[config.mk]
export PLATFORM = ihp-sg13g2
export DESIGN_NAME = time_of_day_hour_generator_flat
export DESIGN_NICKNAME = d
export VERILOG_FILES = /design/src/rtl/time_of_day_hour_generator_pkg.sv /design/src/rtl/time_of_day_hour_generator_if.sv /design/src/rtl/time_of_day_hour_generator_mod_n_counter.sv /design/src/rtl/time_of_day_hour_generator.sv /design/src/flat_wrapper.sv
export SDC_FILE = /design/constraint.sdc
export NUM_CORES = 1
export LEC_CHECK = 0
export ABC_AREA = 0
export BUFFER_PORTS_ARGS = -buffer_cell sg13g2_buf_2
export CAP_MARGIN = 15
export CORE_MARGIN = 24
export CORE_UTILIZATION = 23
export DETAILED_ROUTE_END_ITERATION = 7
export PLACE_DENSITY_LB_ADDON = 0.05
export SLEW_MARGIN = 0
export SYNTH_ARGS = -nofsm -noshare
export SYNTH_HDL_FRONTEND = slang
export SYNTH_HIERARCHICAL = 1
export SYNTH_SLANG_ARGS = --single-unit
[constraint.sdc]
create_clock -name clk -period 2 [get_ports clk]
set_clock_uncertainty 0.05 [all_clocks]
set_input_delay 0.1 -clock clk [delete_from_list [all_inputs] [get_ports clk]]
set_output_delay 0.1 -clock clk [all_outputs]
set_load 0.01 [all_outputs]
[src/rtl/time_of_day_hour_generator_pkg.sv]
// Shared widths, day-window bounds and FSM encoding for the time-of-day generator.
// Optional DAYNIGHT_FLAG_EN builds use is_daytime() for the day_night flag.
package tod_pkg;

    localparam int HOURS_W   = 5;
    localparam int MIN_W     = 6;
    localparam int DAY_START = 6;
    localparam int DAY_END   = 17;

    typedef enum logic [1:0] {
        STOPPED = 2'd0,
        RUNNING = 2'd1,
        LOADING = 2'd2
    } tod_state_t;

    function automatic logic is_daytime(input logic [HOURS_W-1:0] hours);
        return (int'(hours) >= DAY_START) && (int'(hours) <= DAY_END);
    endfunction

endpackage

[src/rtl/time_of_day_hour_generator_if.sv]
// Valid/ready time-load port: the master offers hours/minutes, the slave accepts
// or flags an illegal value with a one-cycle set_err pulse.
interface time_of_day_hour_generator_if;
    import tod_pkg::*;

    logic               set_valid;
    logic               set_ready;
    logic [HOURS_W-1:0] set_hours;
    logic [MIN_W-1:0]   set_minutes;
    logic               set_err;

    modport master (
        output set_valid, set_hours, set_minutes,
        input  set_ready, set_err
    );

    modport slave (
        input  set_valid, set_hours, set_minutes,
        output set_ready, set_err
    );

endinterface

[src/rtl/time_of_day_hour_generator_mod_n_counter.sv]
// Modulo-N counter with synchronous load; wrap is asserted combinationally on the
// increment that takes the count from N-1 back to 0, so counters can be chained.
module mod_n_counter #(
    parameter int N = 60,
    parameter int W = 6
) (
    input  logic         clk,
    input  logic         reset_n,
    input  logic         inc,
    input  logic         load,
    input  logic [W-1:0] load_value,
    output logic [W-1:0] value,
    output logic         wrap
);

    logic [W-1:0] count_reg;
    logic [W-1:0] count_next;

    assign wrap  = inc && (count_reg == W'(N - 1));
    assign value = count_reg;

    always_comb begin
        count_next = count_reg;
        if (load) begin
            count_next = load_value;
        end else if (wrap) begin
            count_next = '0;
        end else if (inc) begin
            count_next = count_reg + 1'b1;
        end
    end

    always_ff @(posedge clk) begin
        if (!reset_n) begin
            count_reg <= '0;
        end else begin
            count_reg <= count_next;
        end
    end

endmodule

[src/rtl/time_of_day_hour_generator.sv]
// Free-running hours/minutes clock driven by tick_in, with a valid/ready time load.
// Define DAYNIGHT_FLAG_EN to add the registered day_night output (1 for hours 6..17).
module time_of_day_hour_generator
    import tod_pkg::*;
#(
    parameter int TICKS_PER_MIN = 60,
    parameter int MIN_PER_HOUR  = 60,
    parameter int HOURS_PER_DAY = 24
) (
    input  logic                         clk,
    input  logic                         reset_n,
    input  logic                         run,
    input  logic                         tick_in,
    time_of_day_hour_generator_if.slave  set_bus,
    output logic [HOURS_W-1:0]           hours_out,
    output logic [MIN_W-1:0]             minutes_out,
    output logic                         hour_strobe,
`ifdef DAYNIGHT_FLAG_EN
    output logic                         day_night,
`endif
    output logic                         day_wrap
);

    localparam int TICK_W = (TICKS_PER_MIN > 1) ? $clog2(TICKS_PER_MIN) : 1;

    tod_state_t  state_reg;
    tod_state_t  state_next;
    logic        set_ready_reg;
    logic        set_ready_next;
    logic        set_err_reg;
    logic        hour_strobe_reg;
    logic        day_wrap_reg;

    logic        handshake;
    logic        load_legal;
    logic        load_en;
    logic        count_en;
    logic        tick_wrap;
    logic        min_wrap;
    logic        hour_wrap;
    logic [TICK_W-1:0] unused_tick_count;

    assign handshake  = set_bus.set_valid && set_ready_reg;
    assign load_legal = (int'(set_bus.set_hours) < HOURS_PER_DAY) &&
                        (int'(set_bus.set_minutes) < MIN_PER_HOUR);
    assign load_en    = handshake && load_legal;
    // A coincident handshake always wins over the tick, which is then dropped.
    assign count_en   = (state_reg == RUNNING) && tick_in && !handshake;

    always_comb begin
        state_next = state_reg;
        case (state_reg)
            STOPPED: if (run)  state_next = RUNNING;
            RUNNING: if (!run) state_next = STOPPED;
            LOADING: state_next = run ? RUNNING : STOPPED;
            default: state_next = STOPPED;
        endcase
        if (handshake) begin
            state_next = LOADING;
        end
        set_ready_next = (state_next != LOADING);
    end

    always_ff @(posedge clk) begin
        if (!reset_n) begin
            state_reg       <= STOPPED;
            set_ready_reg   <= 1'b0;
            set_err_reg     <= 1'b0;
            hour_strobe_reg <= 1'b0;
            day_wrap_reg    <= 1'b0;
        end else begin
            state_reg       <= state_next;
            set_ready_reg   <= set_ready_next;
            set_err_reg     <= handshake && !load_legal;
            hour_strobe_reg <= min_wrap;
            day_wrap_reg    <= hour_wrap;
        end
    end

    mod_n_counter #(.N(TICKS_PER_MIN), .W(TICK_W)) u_ticks (
        .clk        (clk),
        .reset_n    (reset_n),
        .inc        (count_en),
        .load       (load_en),
        .load_value ('0),
        .value      (unused_tick_count),
        .wrap       (tick_wrap)
    );

    mod_n_counter #(.N(MIN_PER_HOUR), .W(MIN_W)) u_minutes (
        .clk        (clk),
        .reset_n    (reset_n),
        .inc        (tick_wrap),
        .load       (load_en),
        .load_value (set_bus.set_minutes),
        .value      (minutes_out),
        .wrap       (min_wrap)
    );

    mod_n_counter #(.N(HOURS_PER_DAY), .W(HOURS_W)) u_hours (
        .clk        (clk),
        .reset_n    (reset_n),
        .inc        (min_wrap),
        .load       (load_en),
        .load_value (set_bus.set_hours),
        .value      (hours_out),
        .wrap       (hour_wrap)
    );

`ifdef DAYNIGHT_FLAG_EN
    logic [HOURS_W-1:0] hours_next;
    logic               day_night_reg;

    // Mirrors the hour counter's next value so the flag lands with hours_out.
    always_comb begin
        hours_next = hours_out;
        if (load_en) begin
            hours_next = set_bus.set_hours;
        end else if (hour_wrap) begin
            hours_next = '0;
        end else if (min_wrap) begin
            hours_next = hours_out + 1'b1;
        end
    end

    always_ff @(posedge clk) begin
        if (!reset_n) begin
            day_night_reg <= 1'b0;
        end else begin
            day_night_reg <= is_daytime(hours_next);
        end
    end

    assign day_night = day_night_reg;
`endif

    assign set_bus.set_ready = set_ready_reg;
    assign set_bus.set_err   = set_err_reg;
    assign hour_strobe       = hour_strobe_reg;
    assign day_wrap          = day_wrap_reg;

endmodule

[src/flat_wrapper.sv]
// flat-port wrapper written by rule: the top's interface ports become plain ports
module time_of_day_hour_generator_flat import tod_pkg::*;
#(
    parameter int TICKS_PER_MIN = 60,
    parameter int MIN_PER_HOUR  = 60,
    parameter int HOURS_PER_DAY = 24
)
  (clk, reset_n, run, tick_in, hours_out, minutes_out, hour_strobe, day_wrap, set_bus_set_valid, set_bus_set_hours, set_bus_set_minutes, set_bus_set_ready, set_bus_set_err);
  time_of_day_hour_generator_if set_bus_i ();
  input  logic clk;
  input  logic reset_n;
  input  logic run;
  input  logic tick_in;
  output logic [HOURS_W-1:0] hours_out;
  output logic [MIN_W-1:0] minutes_out;
  output logic hour_strobe;
  output logic day_wrap;
  input wire logic [$bits(set_bus_i.set_valid)-1:0] set_bus_set_valid;
  input wire logic [$bits(set_bus_i.set_hours)-1:0] set_bus_set_hours;
  input wire logic [$bits(set_bus_i.set_minutes)-1:0] set_bus_set_minutes;
  output wire logic [$bits(set_bus_i.set_ready)-1:0] set_bus_set_ready;
  output wire logic [$bits(set_bus_i.set_err)-1:0] set_bus_set_err;
  assign set_bus_i.set_valid = set_bus_set_valid;
  assign set_bus_i.set_hours = set_bus_set_hours;
  assign set_bus_i.set_minutes = set_bus_set_minutes;
  assign set_bus_set_ready = set_bus_i.set_ready;
  assign set_bus_set_err = set_bus_i.set_err;
  time_of_day_hour_generator #(.TICKS_PER_MIN(TICKS_PER_MIN), .MIN_PER_HOUR(MIN_PER_HOUR), .HOURS_PER_DAY(HOURS_PER_DAY)) u_core (.clk(clk), .reset_n(reset_n), .run(run), .tick_in(tick_in), .set_bus(set_bus_i), .hours_out(hours_out), .minutes_out(minutes_out), .hour_strobe(hour_strobe), .day_wrap(day_wrap));
endmodule
-- Word level (Yosys, flattened, before mapping)
Index checks and enable logic that the tools add are counted.
- add/sub/neg operators: 3
- magnitude comparators: 2
- eq/ne operators: 6
- multiplexer cells: 11
- bitwise logic cells: 1
- reduce and logical (&&, ||, !) cells: 15
- operators by type and width (operator ; number):
    2-to-1 mux 6 bit ; 3
    2-to-1 mux 5 bit ; 3
    adder 6 x 1 -> 6 bit (second input constant) ; 2
    == test 6 bit (second input constant) ; 2
    logical AND 1 bit ; 9
    less-than comparator 6 bit (second input constant) ; 1
    2-to-1 mux 2 bit ; 3
    case mux 2 bit (3 select lines) ; 1
    nonzero test 3 bit ; 2
    adder 5 x 1 -> 5 bit (second input constant) ; 1
    == test 5 bit (second input constant) ; 1
    less-than comparator 5 bit (second input constant) ; 1
    OR reduction 3 bit ; 1
    == test 2 x 1 -> 1 bit (second input constant) ; 1
    == test 2 bit (second input constant) ; 1
    zero test 1 bit ; 2
    zero test 2 bit ; 1
    inequality test 2 bit (second input constant) ; 1
    2-to-1 mux 1 bit ; 1
    NOT 1 bit ; 1
- bits in registers: 23
- output and inout bits: 15
- word-level logic and storage cells: 46

-- Longest topological paths before layout
Gate-level depths: netlist (run 1).
- word-level depth: 8
- depth in mapped cells: 9
- mapped depth without buffers: 9

-- By module
The synthesis (run 1) kept the hierarchy.
- by module, submodules not included (module ; times used ; cells each ; area an instance (µm²) ; sequential area each (µm²)):
    mod_n_counter at u_core.u_minutes ... ; 2 ; 42 ; 656.8 ; 293.9
    mod_n_counter at u_core.u_hours ; 1 ; 31 ; 495.3 ; 244.9
    time_of_day_hour_generator ; 1 ; 22 ; 440.9 ; 293.9

-- Worst setup path after synthesis (run 1)
No wires, ideal clock.
- kind: register to register
- from: reg u_core.set_ready_reg, in the netlist u_core/set_bus.set_ready
- to: reg u_core.day_wrap_reg, in the netlist u_core/day_wrap
- setup time: 0.116 ns
- data arrival time: 1.541 ns
- data required time: 1.834 ns
- path slack: 0.293 ns
- cell stages (with the launch flop): 10
- buffers on the path: 0
- period minus slack after synthesis: 1.707 ns
- path through: dfrbpq_1 -> nand2_1 -> and4_1 -> nand3_1 -> nor3_2 -> nand3_1 -> nor3_2 -> nand4_1 -> nor3_1 -> and2_1
- longest elaborated chain between the ends: 6
- RTL lines (item ; line ; RTL):
    from (decl) ; time_of_day_hour_generator.sv:28 ; logic set_ready_reg;
    from (signal assigned) ; time_of_day_hour_generator.sv:73 ; set_ready_reg <= set_ready_next;
    logical AND 1 bit ; time_of_day_hour_generator.sv:43 ; assign handshake = set_bus.set_valid && set_ready_reg;
    zero test 1 bit ; time_of_day_hour_generator.sv:48 ; assign count_en = (state_reg == RUNNING) && tick_in && !handshake;
    logical AND 1 bit ; time_of_day_hour_generator.sv:48 ;
    named net u_core.count_en ; time_of_day_hour_generator.sv:37 ; logic count_en;
    logical AND 1 bit ; time_of_day_hour_generator_mod_n_counter.sv:19 ; assign wrap = inc && (count_reg == W'(N - 1));
    named net u_core.tick_wrap ; time_of_day_hour_generator.sv:38 ; logic tick_wrap;
    logical AND 1 bit ; time_of_day_hour_generator_mod_n_counter.sv:19 ;
    named net u_core.min_wrap ; time_of_day_hour_generator.sv:39 ; logic min_wrap;
    logical AND 1 bit ; time_of_day_hour_generator_mod_n_counter.sv:19 ;
    named net u_core.hour_wrap ; time_of_day_hour_generator.sv:40 ; logic hour_wrap;
    to (signal assigned) ; time_of_day_hour_generator.sv:76 ; day_wrap_reg <= hour_wrap;
    to (decl) ; time_of_day_hour_generator.sv:32 ; logic day_wrap_reg;
The timed path passes the listed nets, and every way through them passes these cells.
A chain may end at the register's enable or synchronous reset.

-- Worst setup path after layout (run 1)
Same ends and word-level chain as after synthesis.

==> results.cfg, run 1 <==
[run_status]
status = completed

[floorplan]
tap_cells = 0
die_w_um = 147
io_pins = 31
die-height_um = 147
core_area_sq_um = 9340
dieArea_sq_um = 21600
start_util_pct = 24.1
rows = 25

[placed_design]
hpwl_um = 3910
routabilityCongestion = 0.508
port_buffers = 30
dp.cells = 197

[logic_synthesis]
yosysWarnings = 7
synth_area_leaders = dfrbpq_1 (50%), a21oi_1 (6.0%), nand3_1 (6.0%)
yosys.area_share.xor_xnor_pct = 7.10
syn_inst = 137
synth_ff_type = dfrbpq_1
syn_area_sq_um = 2250
ys_types = 23
synth_area_per_cell_sq_um = 16.4
synth_seq_area_share_pct = 50.1
synth_compound_gate_area_share_pct = 11.8
synth_comb_area_leader = simple AND/OR/NAND/NOR gates
synth_top_area_cell = dfrbpq_1
ys_ff_latch = 23
synth_simple_gate_area_share_pct = 25.4
synthMuxAreaShare_pct = 1.61
yosysTopAreaCellShare_pct = 50.1

[timing]
slew_headroom_pct = 92.6
worst_pin_slew_ns = 0.187
setup_tns_ns = 0
fmaxAchievable_ghz = 0.581
report.final.slew_viol_count = 0
setup_violations = 0
drv_fanout = 0
rsz0062_at_grt = no
hold_viol = 0
final.min_clock_period_ns = 1.72
hold_ws_ns = 0.0148
fin_crit_sh_pct = 86.0

[critical_path]
arrival_ns = 1.75
timing.rr.start = u_core/set_bus.set_ready
cp_slowest_cell = and4_1
start_kind = flop
cp-end-kind = flop
max_stage_delay_ns = 0.24
path_cells = nand2_1 -> and4_1 -> nand3_1 -> nor3_2 -> nand3_1 -> nor3_2 -> nand4_1 -> nor3_1 -> and2_1
crit_type = reg2reg
rrSetupSlack_ns = 0.28
reg2reg_to = u_core/day_wrap
worst-endpoint-required_ns = 2.03
critPathMaxFanout = 5
ff2ff_path_depth = 9

[clocking]
cts_sinks = 23
cts.path.max_buffers = 2
h-tree-depth = 2
clock_latency_ns = 0.19
cts_buffers = 5
cts-root-buf = buf_4
cts_tree = done
path_clk_slew_ns = 0.04
cts-resized-gates = 0
postCtsSetupBuffers = 0
postCtsHoldBufs = 0

[min_path]
worst_hold_path.num_cells = 2
hold_path.class = in2reg
hold_start = run
whs_endpoint = u_core/state_reg[0]

[layout]
layout_commonest_cell = buf_2
n_antenna_cell = 0
layout_common_cells = buf_2 (30), dfrbpq_1 (23), tiehi (23), nand3_1 (15), a21oi_1 (15)
n_fill_cell = 654
nets = 220
drive_above_1_share_pct = 19.2
multiInputGateArea_sq_um = 1030
final_cells = 203
area_growth_pct = 25.2
seq_area_sq_um = 1130

[routing]
drc = 0
drtIter0Drc = 84
post_drt_wl_per_cell_um = 24.0
vias = 1074
vias_per_cell = 5.29
wl_metal4_um = 6
routed_wl_um = 4870
ant_nets = 0
top_layer = Metal4
wl_metal2_um = 2710
dr.pass1.iters = 4
metal3WireLength_um = 2150

[global_routing]
grt_max_degree = 9
antenna_found_initial = 0
grt.overflow.total = 0
grt_pass1_wl_um = 7530
grt_usage_pct = 3.26
first_global_vias = 1118

[power]
p_leak_nw = 413
power.total_uw = 932
ir_worst_vdd_mv = 2.30
powerDensity_nw_per_um2 = 331

[job]
max_cap_violations = 0
-- cells in the mapped netlist, types with 3 or more instances --
cell type   n
a21oi_1    15
and2_1      6
and4_1      4
dfrbpq_1   23
inv_1      10
nand2_1    13
nand3_1    15
nand3b_1    3
nand4_1     4
o21ai_1    11
tiehi       4
xnor2_1     3
xor2_1      8
-- cells by family (layout without fill, tap and decap cells) --
family / after synthesis / in the layout
muxes: 2 / 2
buffers and inverters: 10 / 52
DFF: 23 / 23
xor gates and xnor gates: 11 / 11
other: 5 / 29
AOI/OAI and AO/OA: 28 / 28
and+or+nand+nor: 58 / 58
-- report_power, final --
part / switching [mW] / internal, mW
Clock: 0.104 / 0.0938
Combinational: 0.0407 / 0.0317
Sequential: 0.0146 / 0.646
-- critical path, delay by kind of cell (launching register included) --
family	cells	cell delay (ns)
flops	1	0.20
simple gates	9	1.37
-- per-layer routing --
layer,vias to the layer above,global-route usage [%]
Metal5,-,0
Metal4,0,0
Metal3,2,5.18
Metal2,473,8.22
Metal1,599,-
-- area by class of cell --
type,count,area share [%]
clock buffers,5,2.58
inverters,10,1.93
tie cells,29,7.47
multi-input cells,99,36.6
flip-flops and latches,23,40.0
repair buffers,36,11.2
clock inverters,1,0.193
-- worst max-delay path by stage --
stage / start / end / slack [ns] / depth (start not counted)
after floorplan: u_core/set_bus.set_ready / u_core/day_wrap / 0.29 / 9
after global placement: u_core/set_bus.set_ready / u_core/u_hours/value[3] / 0.34 / 9
after detailed placement: u_core/set_bus.set_ready / u_core/day_wrap / 0.30 / 9
after CTS: u_core/set_bus.set_ready / u_core/day_wrap / 0.28 / 9
after global routing: u_core/set_bus.set_ready / u_core/day_wrap / 0.11 / 9
final: u_core/set_bus.set_ready / u_core/day_wrap / 0.28 / 9
-- stage by stage --
| stage | cell area (sq um) | setup WS (ns) | util (%) |
|---|---|---|---|
| floorplan | 2420 | 0.293 | - |
| global placement | 2740 | 0.338 | 29.3 |
| detailed placement | 2740 | 0.304 | 29.3 |
| CTS | 2820 | 0.279 | 30.2 |
| global route | 2820 | 0.111 | 30.2 |
| finish | 2820 | 0.280 | 30.2 |
No activity file was read; power rests on OpenSTA's default activity.
==> inputs of run 2 (changes only) <==
--- a/config.mk
+++ b/config.mk
@@ -12,8 +12,8 @@
 export CORE_UTILIZATION = 23
 export DETAILED_ROUTE_END_ITERATION = 7
 export PLACE_DENSITY_LB_ADDON = 0.05
-export SLEW_MARGIN = 0
+export SETUP_SLACK_MARGIN = 0.3
+export SLEW_MARGIN = 20
 export SYNTH_ARGS = -nofsm -noshare
 export SYNTH_HDL_FRONTEND = slang
-export SYNTH_HIERARCHICAL = 1
 export SYNTH_SLANG_ARGS = --single-unit
==> run 2 against run 1 <==
  * Via count rose by 0.47%
  * Combinational power down 7.0%
  * Global-route usage grew 0.12 points
  * Non-clock buffer count down 1
  * Count of clock-buffer cells in the layout is the same
  * Synthesized cell count rose by 1.5%
  * Largest power group unchanged
  * Highest routed layer unchanged
==> results.cfg, run 2 <==
[critical_path]
cp_slowest_cell = nand4_1
worst-endpoint-required_ns = 2.02
arrival_ns = 1.32
rrSetupSlack_ns = 0.70
reg2reg_to = u_core.u_minutes.value[4]
cp-end-kind = flop
worst-path-buf-inv = 1
critPathMaxFanout = 8
crit_type = reg2reg
max_stage_delay_ns = 0.26
ff2ff_path_depth = 6
start_kind = flop
path_cells = nor2b_2 -> nand4_1 -> nor2_2 -> buf_1 -> nand4_1 -> nand3_1
timing.rr.start = u_core.u_ticks.value[3]
cpMostUsedCell = nand4_1
critical-path-top-delay-family = simple AND/OR/NAND/NOR gates

[floorplan]
die_w_um = 148
die-height_um = 148
core_area_sq_um = 9390
rows = 25
dieArea_sq_um = 21800
start_util_pct = 24.4
tap_cells = 0
io_pins = 31

[clocking]
cts.path.max_buffers = 2
h-tree-depth = 2
cts_sinks = 23
cts-root-buf = buf_4
postCtsSetupBuffers = 0
cts_tree = done
cts_buffers = 5
path_clk_slew_ns = 0.05
clock_latency_ns = 0.19

[global_routing]
grt.overflow.total = 0
grt_max_degree = 9
first_global_vias = 1228
grt_pass1_wl_um = 7940
antenna_found_initial = 0
grt_usage_pct = 3.38

[timing]
setup_violations = 0
setup_tns_ns = 0
final.min_clock_period_ns = 1.30
fmaxAchievable_ghz = 0.769
slew_headroom_pct = 84.8
rsz0062_at_grt = no
fin_crit_sh_pct = 65.1
report.final.slew_viol_count = 0
worst_pin_slew_ns = 0.380
drv_fanout = 0
hold_viol = 0

[logic_synthesis]
yosysTopAreaCellShare_pct = 49.2
synth_ff_type = dfrbpq_1
syn_inst = 139
synth_area_leaders = dfrbpq_1 (49%), xnor2_1 (4.4%), a21oi_1 (4.0%)
synth_area_per_cell_sq_um = 16.5
syn_area_sq_um = 2290
ys_ff_latch = 23
ys_types = 29
synthTopCellsByCount = dfrbpq_1 (23), a21oi_1 (10), nand2_1 (10)
synth_top_area_cell = dfrbpq_1
yosysWarnings = 1
synth_seq_area_share_pct = 49.2
yosysMostFrequentCell = dfrbpq_1

[routing]
routed_wl_um = 5020
vias = 1079
drc = 0
dr.pass1.iters = 4
vias_per_cell = 5.45
ant_nets = 0
post_drt_wl_per_cell_um = 25.3
drtIter0Drc = 37

[layout]
drive_above_1_share_pct = 20.2
final_cells = 198
area_growth_pct = 22.9
layout_commonest_cell = buf_2
layout_common_cells = buf_2 (30), dfrbpq_1 (23), tiehi (23), nand2_1 (10), a21oi_1 (10)
nets = 215
n_antenna_cell = 0
post-route-util_pct = 30.0

[placed_design]
port_buffers = 30
hpwl_um = 4160
routabilityCongestion = 0.498
dp.cells = 191

[run_status]
status = completed

[power]
p_switching_uw = 150
p_clk_share_pct = 21.3
powerDensity_nw_per_um2 = 324
switching_share_pct = 16.4
comb_power_share_pct = 7.4
ir_worst_vdd_mv = 1.59
p_int_uw = 763
power.total_uw = 913
p_leak_nw = 416
seqPwrFrac_pct = 71.3

[min_path]
hold_start = set_bus_set_hours[0]
whs_endpoint = u_core.u_hours.value[0]
worst_hold_path.num_cells = 3
hold_path.class = in2reg

[job]
max_cap_violations = 0
[run 2: cell types whose count changed in the layout (fill, tap and decap cells not counted), sizes merged, moves of 3 or more]
cell,before,now
xnor2,3,7
o21ai,11,8
a21oi,17,10
nand3,15,9
xor2,8,3
nand4,4,8
nor3,3,8
nor2,2,10
or2,0,3
nor2b,0,4
inv,11,8
tielo,6,0
nand2,13,10
[run 2: kinds of logic after synthesis]
group,Yosys count,synth area share [%]
mux,2,1.58
compound gates,22,9.35
xor+xnor,10,6.34
other cells,1,0.317
buf+inv,11,3.01
flops,23,49.2
simple gates,70,30.2
[run 2: per-layer routing]
metal	global-route usage [%]	wire (um)	part of all wire, %	up-vias
Metal3	5.94	2410	48	2
Metal2	7.76	2590	52	470
Metal5	0	0	0	-
Metal1	-	-	-	607
Metal4	0	28	0.56	0
[run 2: worst max path at each step]
stage                                           end  cells after the start                     from
after floorplan           u_core.u_minutes.value[0]                      5  u_core.u_ticks.value[3]
after global placement    u_core.u_minutes.value[4]                      6  u_core.u_ticks.value[3]
after detailed placement  u_core.u_minutes.value[4]                      6  u_core.u_ticks.value[3]
after CTS                 u_core.u_minutes.value[4]                      6  u_core.u_ticks.value[3]
after global routing      u_core.u_minutes.value[2]                      6  u_core.u_ticks.value[3]
final                     u_core.u_minutes.value[4]                      6  u_core.u_ticks.value[3]
[run 2: what timing repair did]
action                     4_1_cts  5_1_grt
gates resized for setup          0        0
hold endpoints to repair         0        1
setup endpoints to repair        0        0
hold buffers                     0        1
[run 2: tightest hold or removal path, stage by stage]
cell,delay (ns)
buf_2,0.06
o21ai_1,0.08
a21oi_1,0.03
[run 2: area by class of cell]
cell class	instances	area, sq um
tie cells	23	167
clock inverters	1	5.44
flip-flops and latches	23	1130
fillers	655	6580
repair buffers	35	318
inverters	7	38.1
multi-input cells	104	1090
clock buffers	5	72.6
[run 2: power by group through the flow]
stage          logic [mW]  registers (mW)  clock network, mW
2_1_floorplan      0.0323           0.659                  0
3_3_place_gp       0.0671           0.659                  0
3_5_place_dp       0.0670           0.659                  0
4_1_cts            0.0674           0.651              0.205
5_1_grt            0.0773           0.652              0.226
6_report           0.0673           0.651              0.194
[run 2: per-stage QoR]
step | worst slack [ns] | instance area (sq um) | hold slack (ns)
after global placement | 0.724 | 2720 | 0.205
after detailed placement | 0.702 | 2720 | 0.210
final | 0.699 | 2810 | 0.0637
after CTS | 0.674 | 2800 | 0.00153
after floorplan | 0.903 | 2450 | 0.140
after global routing | 0.568 | 2810 | 0.0494
==> inputs of run 3 (changes only) <==
--- a/config.mk
+++ b/config.mk
@@ -5,7 +5,7 @@
 export SDC_FILE = /design/constraint.sdc
 export NUM_CORES = 1
 export LEC_CHECK = 0
-export ABC_AREA = 0
+export ABC_AREA = 1
 export BUFFER_PORTS_ARGS = -buffer_cell sg13g2_buf_2
 export CAP_MARGIN = 15
 export CORE_MARGIN = 24
==> constraint.sdc (replaced) <==
create_clock -name clk -period 1.3 [get_ports clk]
set_clock_uncertainty 0.05 [all_clocks]
set_input_delay 0.065 -clock clk [delete_from_list [all_inputs] [get_ports clk]]
set_output_delay 0.065 -clock clk [all_outputs]
set_load 0.01 [all_outputs]
==> run 3 against run 2 <==
  * Hold slack got worse by 0.053 ns
  * Critical path type unchanged
  * Synthesized cell count rose by 27%
  * Maximum frequency grew 17%
  * Highest routed layer is now Metal3
  * Global-route usage increased by 0.13 points
  * Via count is 23% higher
  * Sequential share of layout area shrank 5.7 points
  * Utilization is 2.9 points higher
==> results.cfg, run 3 <==
[logic_synthesis]
syn_inst = 176
synth_ff_type = dfrbpq_1
synth_area_per_cell_sq_um = 13.6
synth_seq_area_share_pct = 47.1
synth_area_leaders = dfrbpq_1 (47%), nand2_1 (10%), nor2_1 (8.8%)
synthTopCellsByCount = nand2_1 (33), nor2_1 (29), dfrbpq_1 (23)
syn_area_sq_um = 2390
yosysMostFrequentCell = nand2_1
yosysWarnings = 1
yosysTopAreaCellShare_pct = 47.1
ys_types = 20
synth_top_area_cell = dfrbpq_1
ys_ff_latch = 23

[timing]
fmaxAchievable_ghz = 0.901
slew_headroom_pct = 92.0
worst_pin_slew_ns = 0.200
drv_fanout = 0
report.final.slew_viol_count = 0
hold_viol = 0
rsz0062_at_grt = yes
fin_crit_sh_pct = 85.4
setup_tns_ns = 0
final.min_clock_period_ns = 1.11
setup_violations = 0

[routing]
dr.pass1.iters = 4
ant_nets = 0
drc = 0
vias = 1324
vias_per_cell = 4.98
routed_wl_um = 5680
post_drt_wl_per_cell_um = 21.4
drtIter0Drc = 31

[global_routing]
grt_max_degree = 8
antenna_found_initial = 0
grt_pass1_wl_um = 8510
grt.overflow.total = 0
grt_usage_pct = 3.51
first_global_vias = 1440

[placed_design]
dp.cells = 236
port_buffers = 30
routabilityCongestion = 0.504
hpwl_um = 4440

[floorplan]
io_pins = 31
core_area_sq_um = 10000
start_util_pct = 23.9
tap_cells = 0
rows = 26
die-height_um = 150
die_w_um = 150
dieArea_sq_um = 22500

[layout]
layout_common_cells = buf_2 (36), nand2_1 (27), nor2_1 (23), buf_1 (23), tiehi (23)
n_antenna_cell = 0
final_cells = 266
area_growth_pct = 37.3
nets = 283
layout_commonest_cell = buf_2
post-route-util_pct = 32.8
drive_above_1_share_pct = 27.8

[critical_path]
critPathMaxFanout = 5
worst-endpoint-required_ns = 1.33
start_kind = flop
crit_type = reg2reg
arrival_ns = 1.14
cp-end-kind = flop

[power]
power.total_mw = 1.45
powerDensity_nw_per_um2 = 442
ir_worst_vdd_mv = 8.14
p_leak_nw = 422

[clocking]
clock_latency_ns = 0.20
cts_tree = done
cts_sinks = 23
path_clk_slew_ns = 0.05
h-tree-depth = 2
cts_buffers = 5
cts-root-buf = buf_4
cts.path.max_buffers = 2

[job]
max_cap_violations = 0

[run_status]
status = completed

[min_path]
hold_path.class = in2reg
[run 3: cell types whose count changed in the layout (fill, tap and decap cells not counted), moves of 7 or more]
cell	before	now
nand2_2	0	10
buf_1	4	23
nand2_1	10	27
nor2_1	9	23
nor2_2	1	8
inv_1	8	15
[run 3: metrics by stage]
step | setup WS [ns] | hold WS, ns | instance area [sq um]
finish | 0.190 | 0.0108 | 3280
global route | 0.0550 | 0.00713 | 3280
CTS | 0.175 | 0.00159 | 3100
detailed placement | 0.0742 | 0.175 | 2880
global placement | 0.0707 | 0.176 | 2880
floorplan | 0.258 | 0.101 | 2550
[run 3: final timing paths]
| check | end | startpoint | slack [ns] | depth (start not counted) |
|---|---|---|---|---|
| setup reg to reg | u_core.u_minutes.value[4] | u_core.state_reg[0] | 0.19 | 9 |
| hold / removal | u_core.u_hours.value[0] | set_bus_set_hours[0] | 0.01 | 3 |
| setup / recovery | u_core.u_minutes.value[4] | u_core.state_reg[0] | 0.19 | 9 |
| hold reg to reg | u_core.state_reg[0] | u_core.state_reg[1] | 0.24 | 1 |
[run 3: power breakdown]
part	internal, mW	switching, mW
sequential	0.982	0.0132
combinational	0.0676	0.0773
clock	0.144	0.165
total	1.19	0.255
[run 3: cell families after synthesis]
kind of cell	share of synthesized area, %
AO/OA/AOI/OAI	8.87
XOR/XNOR	2.43
buffers and inverters	4.55
other	0.303
AND/OR/NAND/NOR	36.7
flip-flops	47.1
[run 3: final cells by class]
type / count / area (sq um)
fill: 707 / 6720
multi-input combinational: 133 / 1230
sequential: 23 / 1130
timing repair buffer: 64 / 581
tie: 23 / 167
inverter: 17 / 98.0
clock buffer: 5 / 72.6
clock inverter: 1 / 5.44
[run 3: worst max-delay path: stages (launching register included)]
cell and delay [ns]:
dfrbpq_1 0.19, inv_2 0.03, nor2_2 0.06, nand3_1 0.12, nor2_2 0.14, buf_1 0.11, nor2_2 0.05, nor3_1 0.12
nor2_1 0.06, nor2b_1 0.05
[run 3: timing repair]
item	in CTS	in global routing
endpoints found under the setup margin	19	19
endpoints found under the hold margin	2	1
gates resized for setup	16	12
setup buffers	7	14
cloned	0	0
pin swaps	5	10
hold buffers	2	1
[run 3: per-layer routing]
layer / vias up / track usage, % / wire length (um)
Metal5: - / 0 / 0
Metal4: 0 / 0 / 0
Metal3: 0 / 6.94 / 3010
Metal2: 579 / 7.05 / 2670
Metal1: 745 / - / -
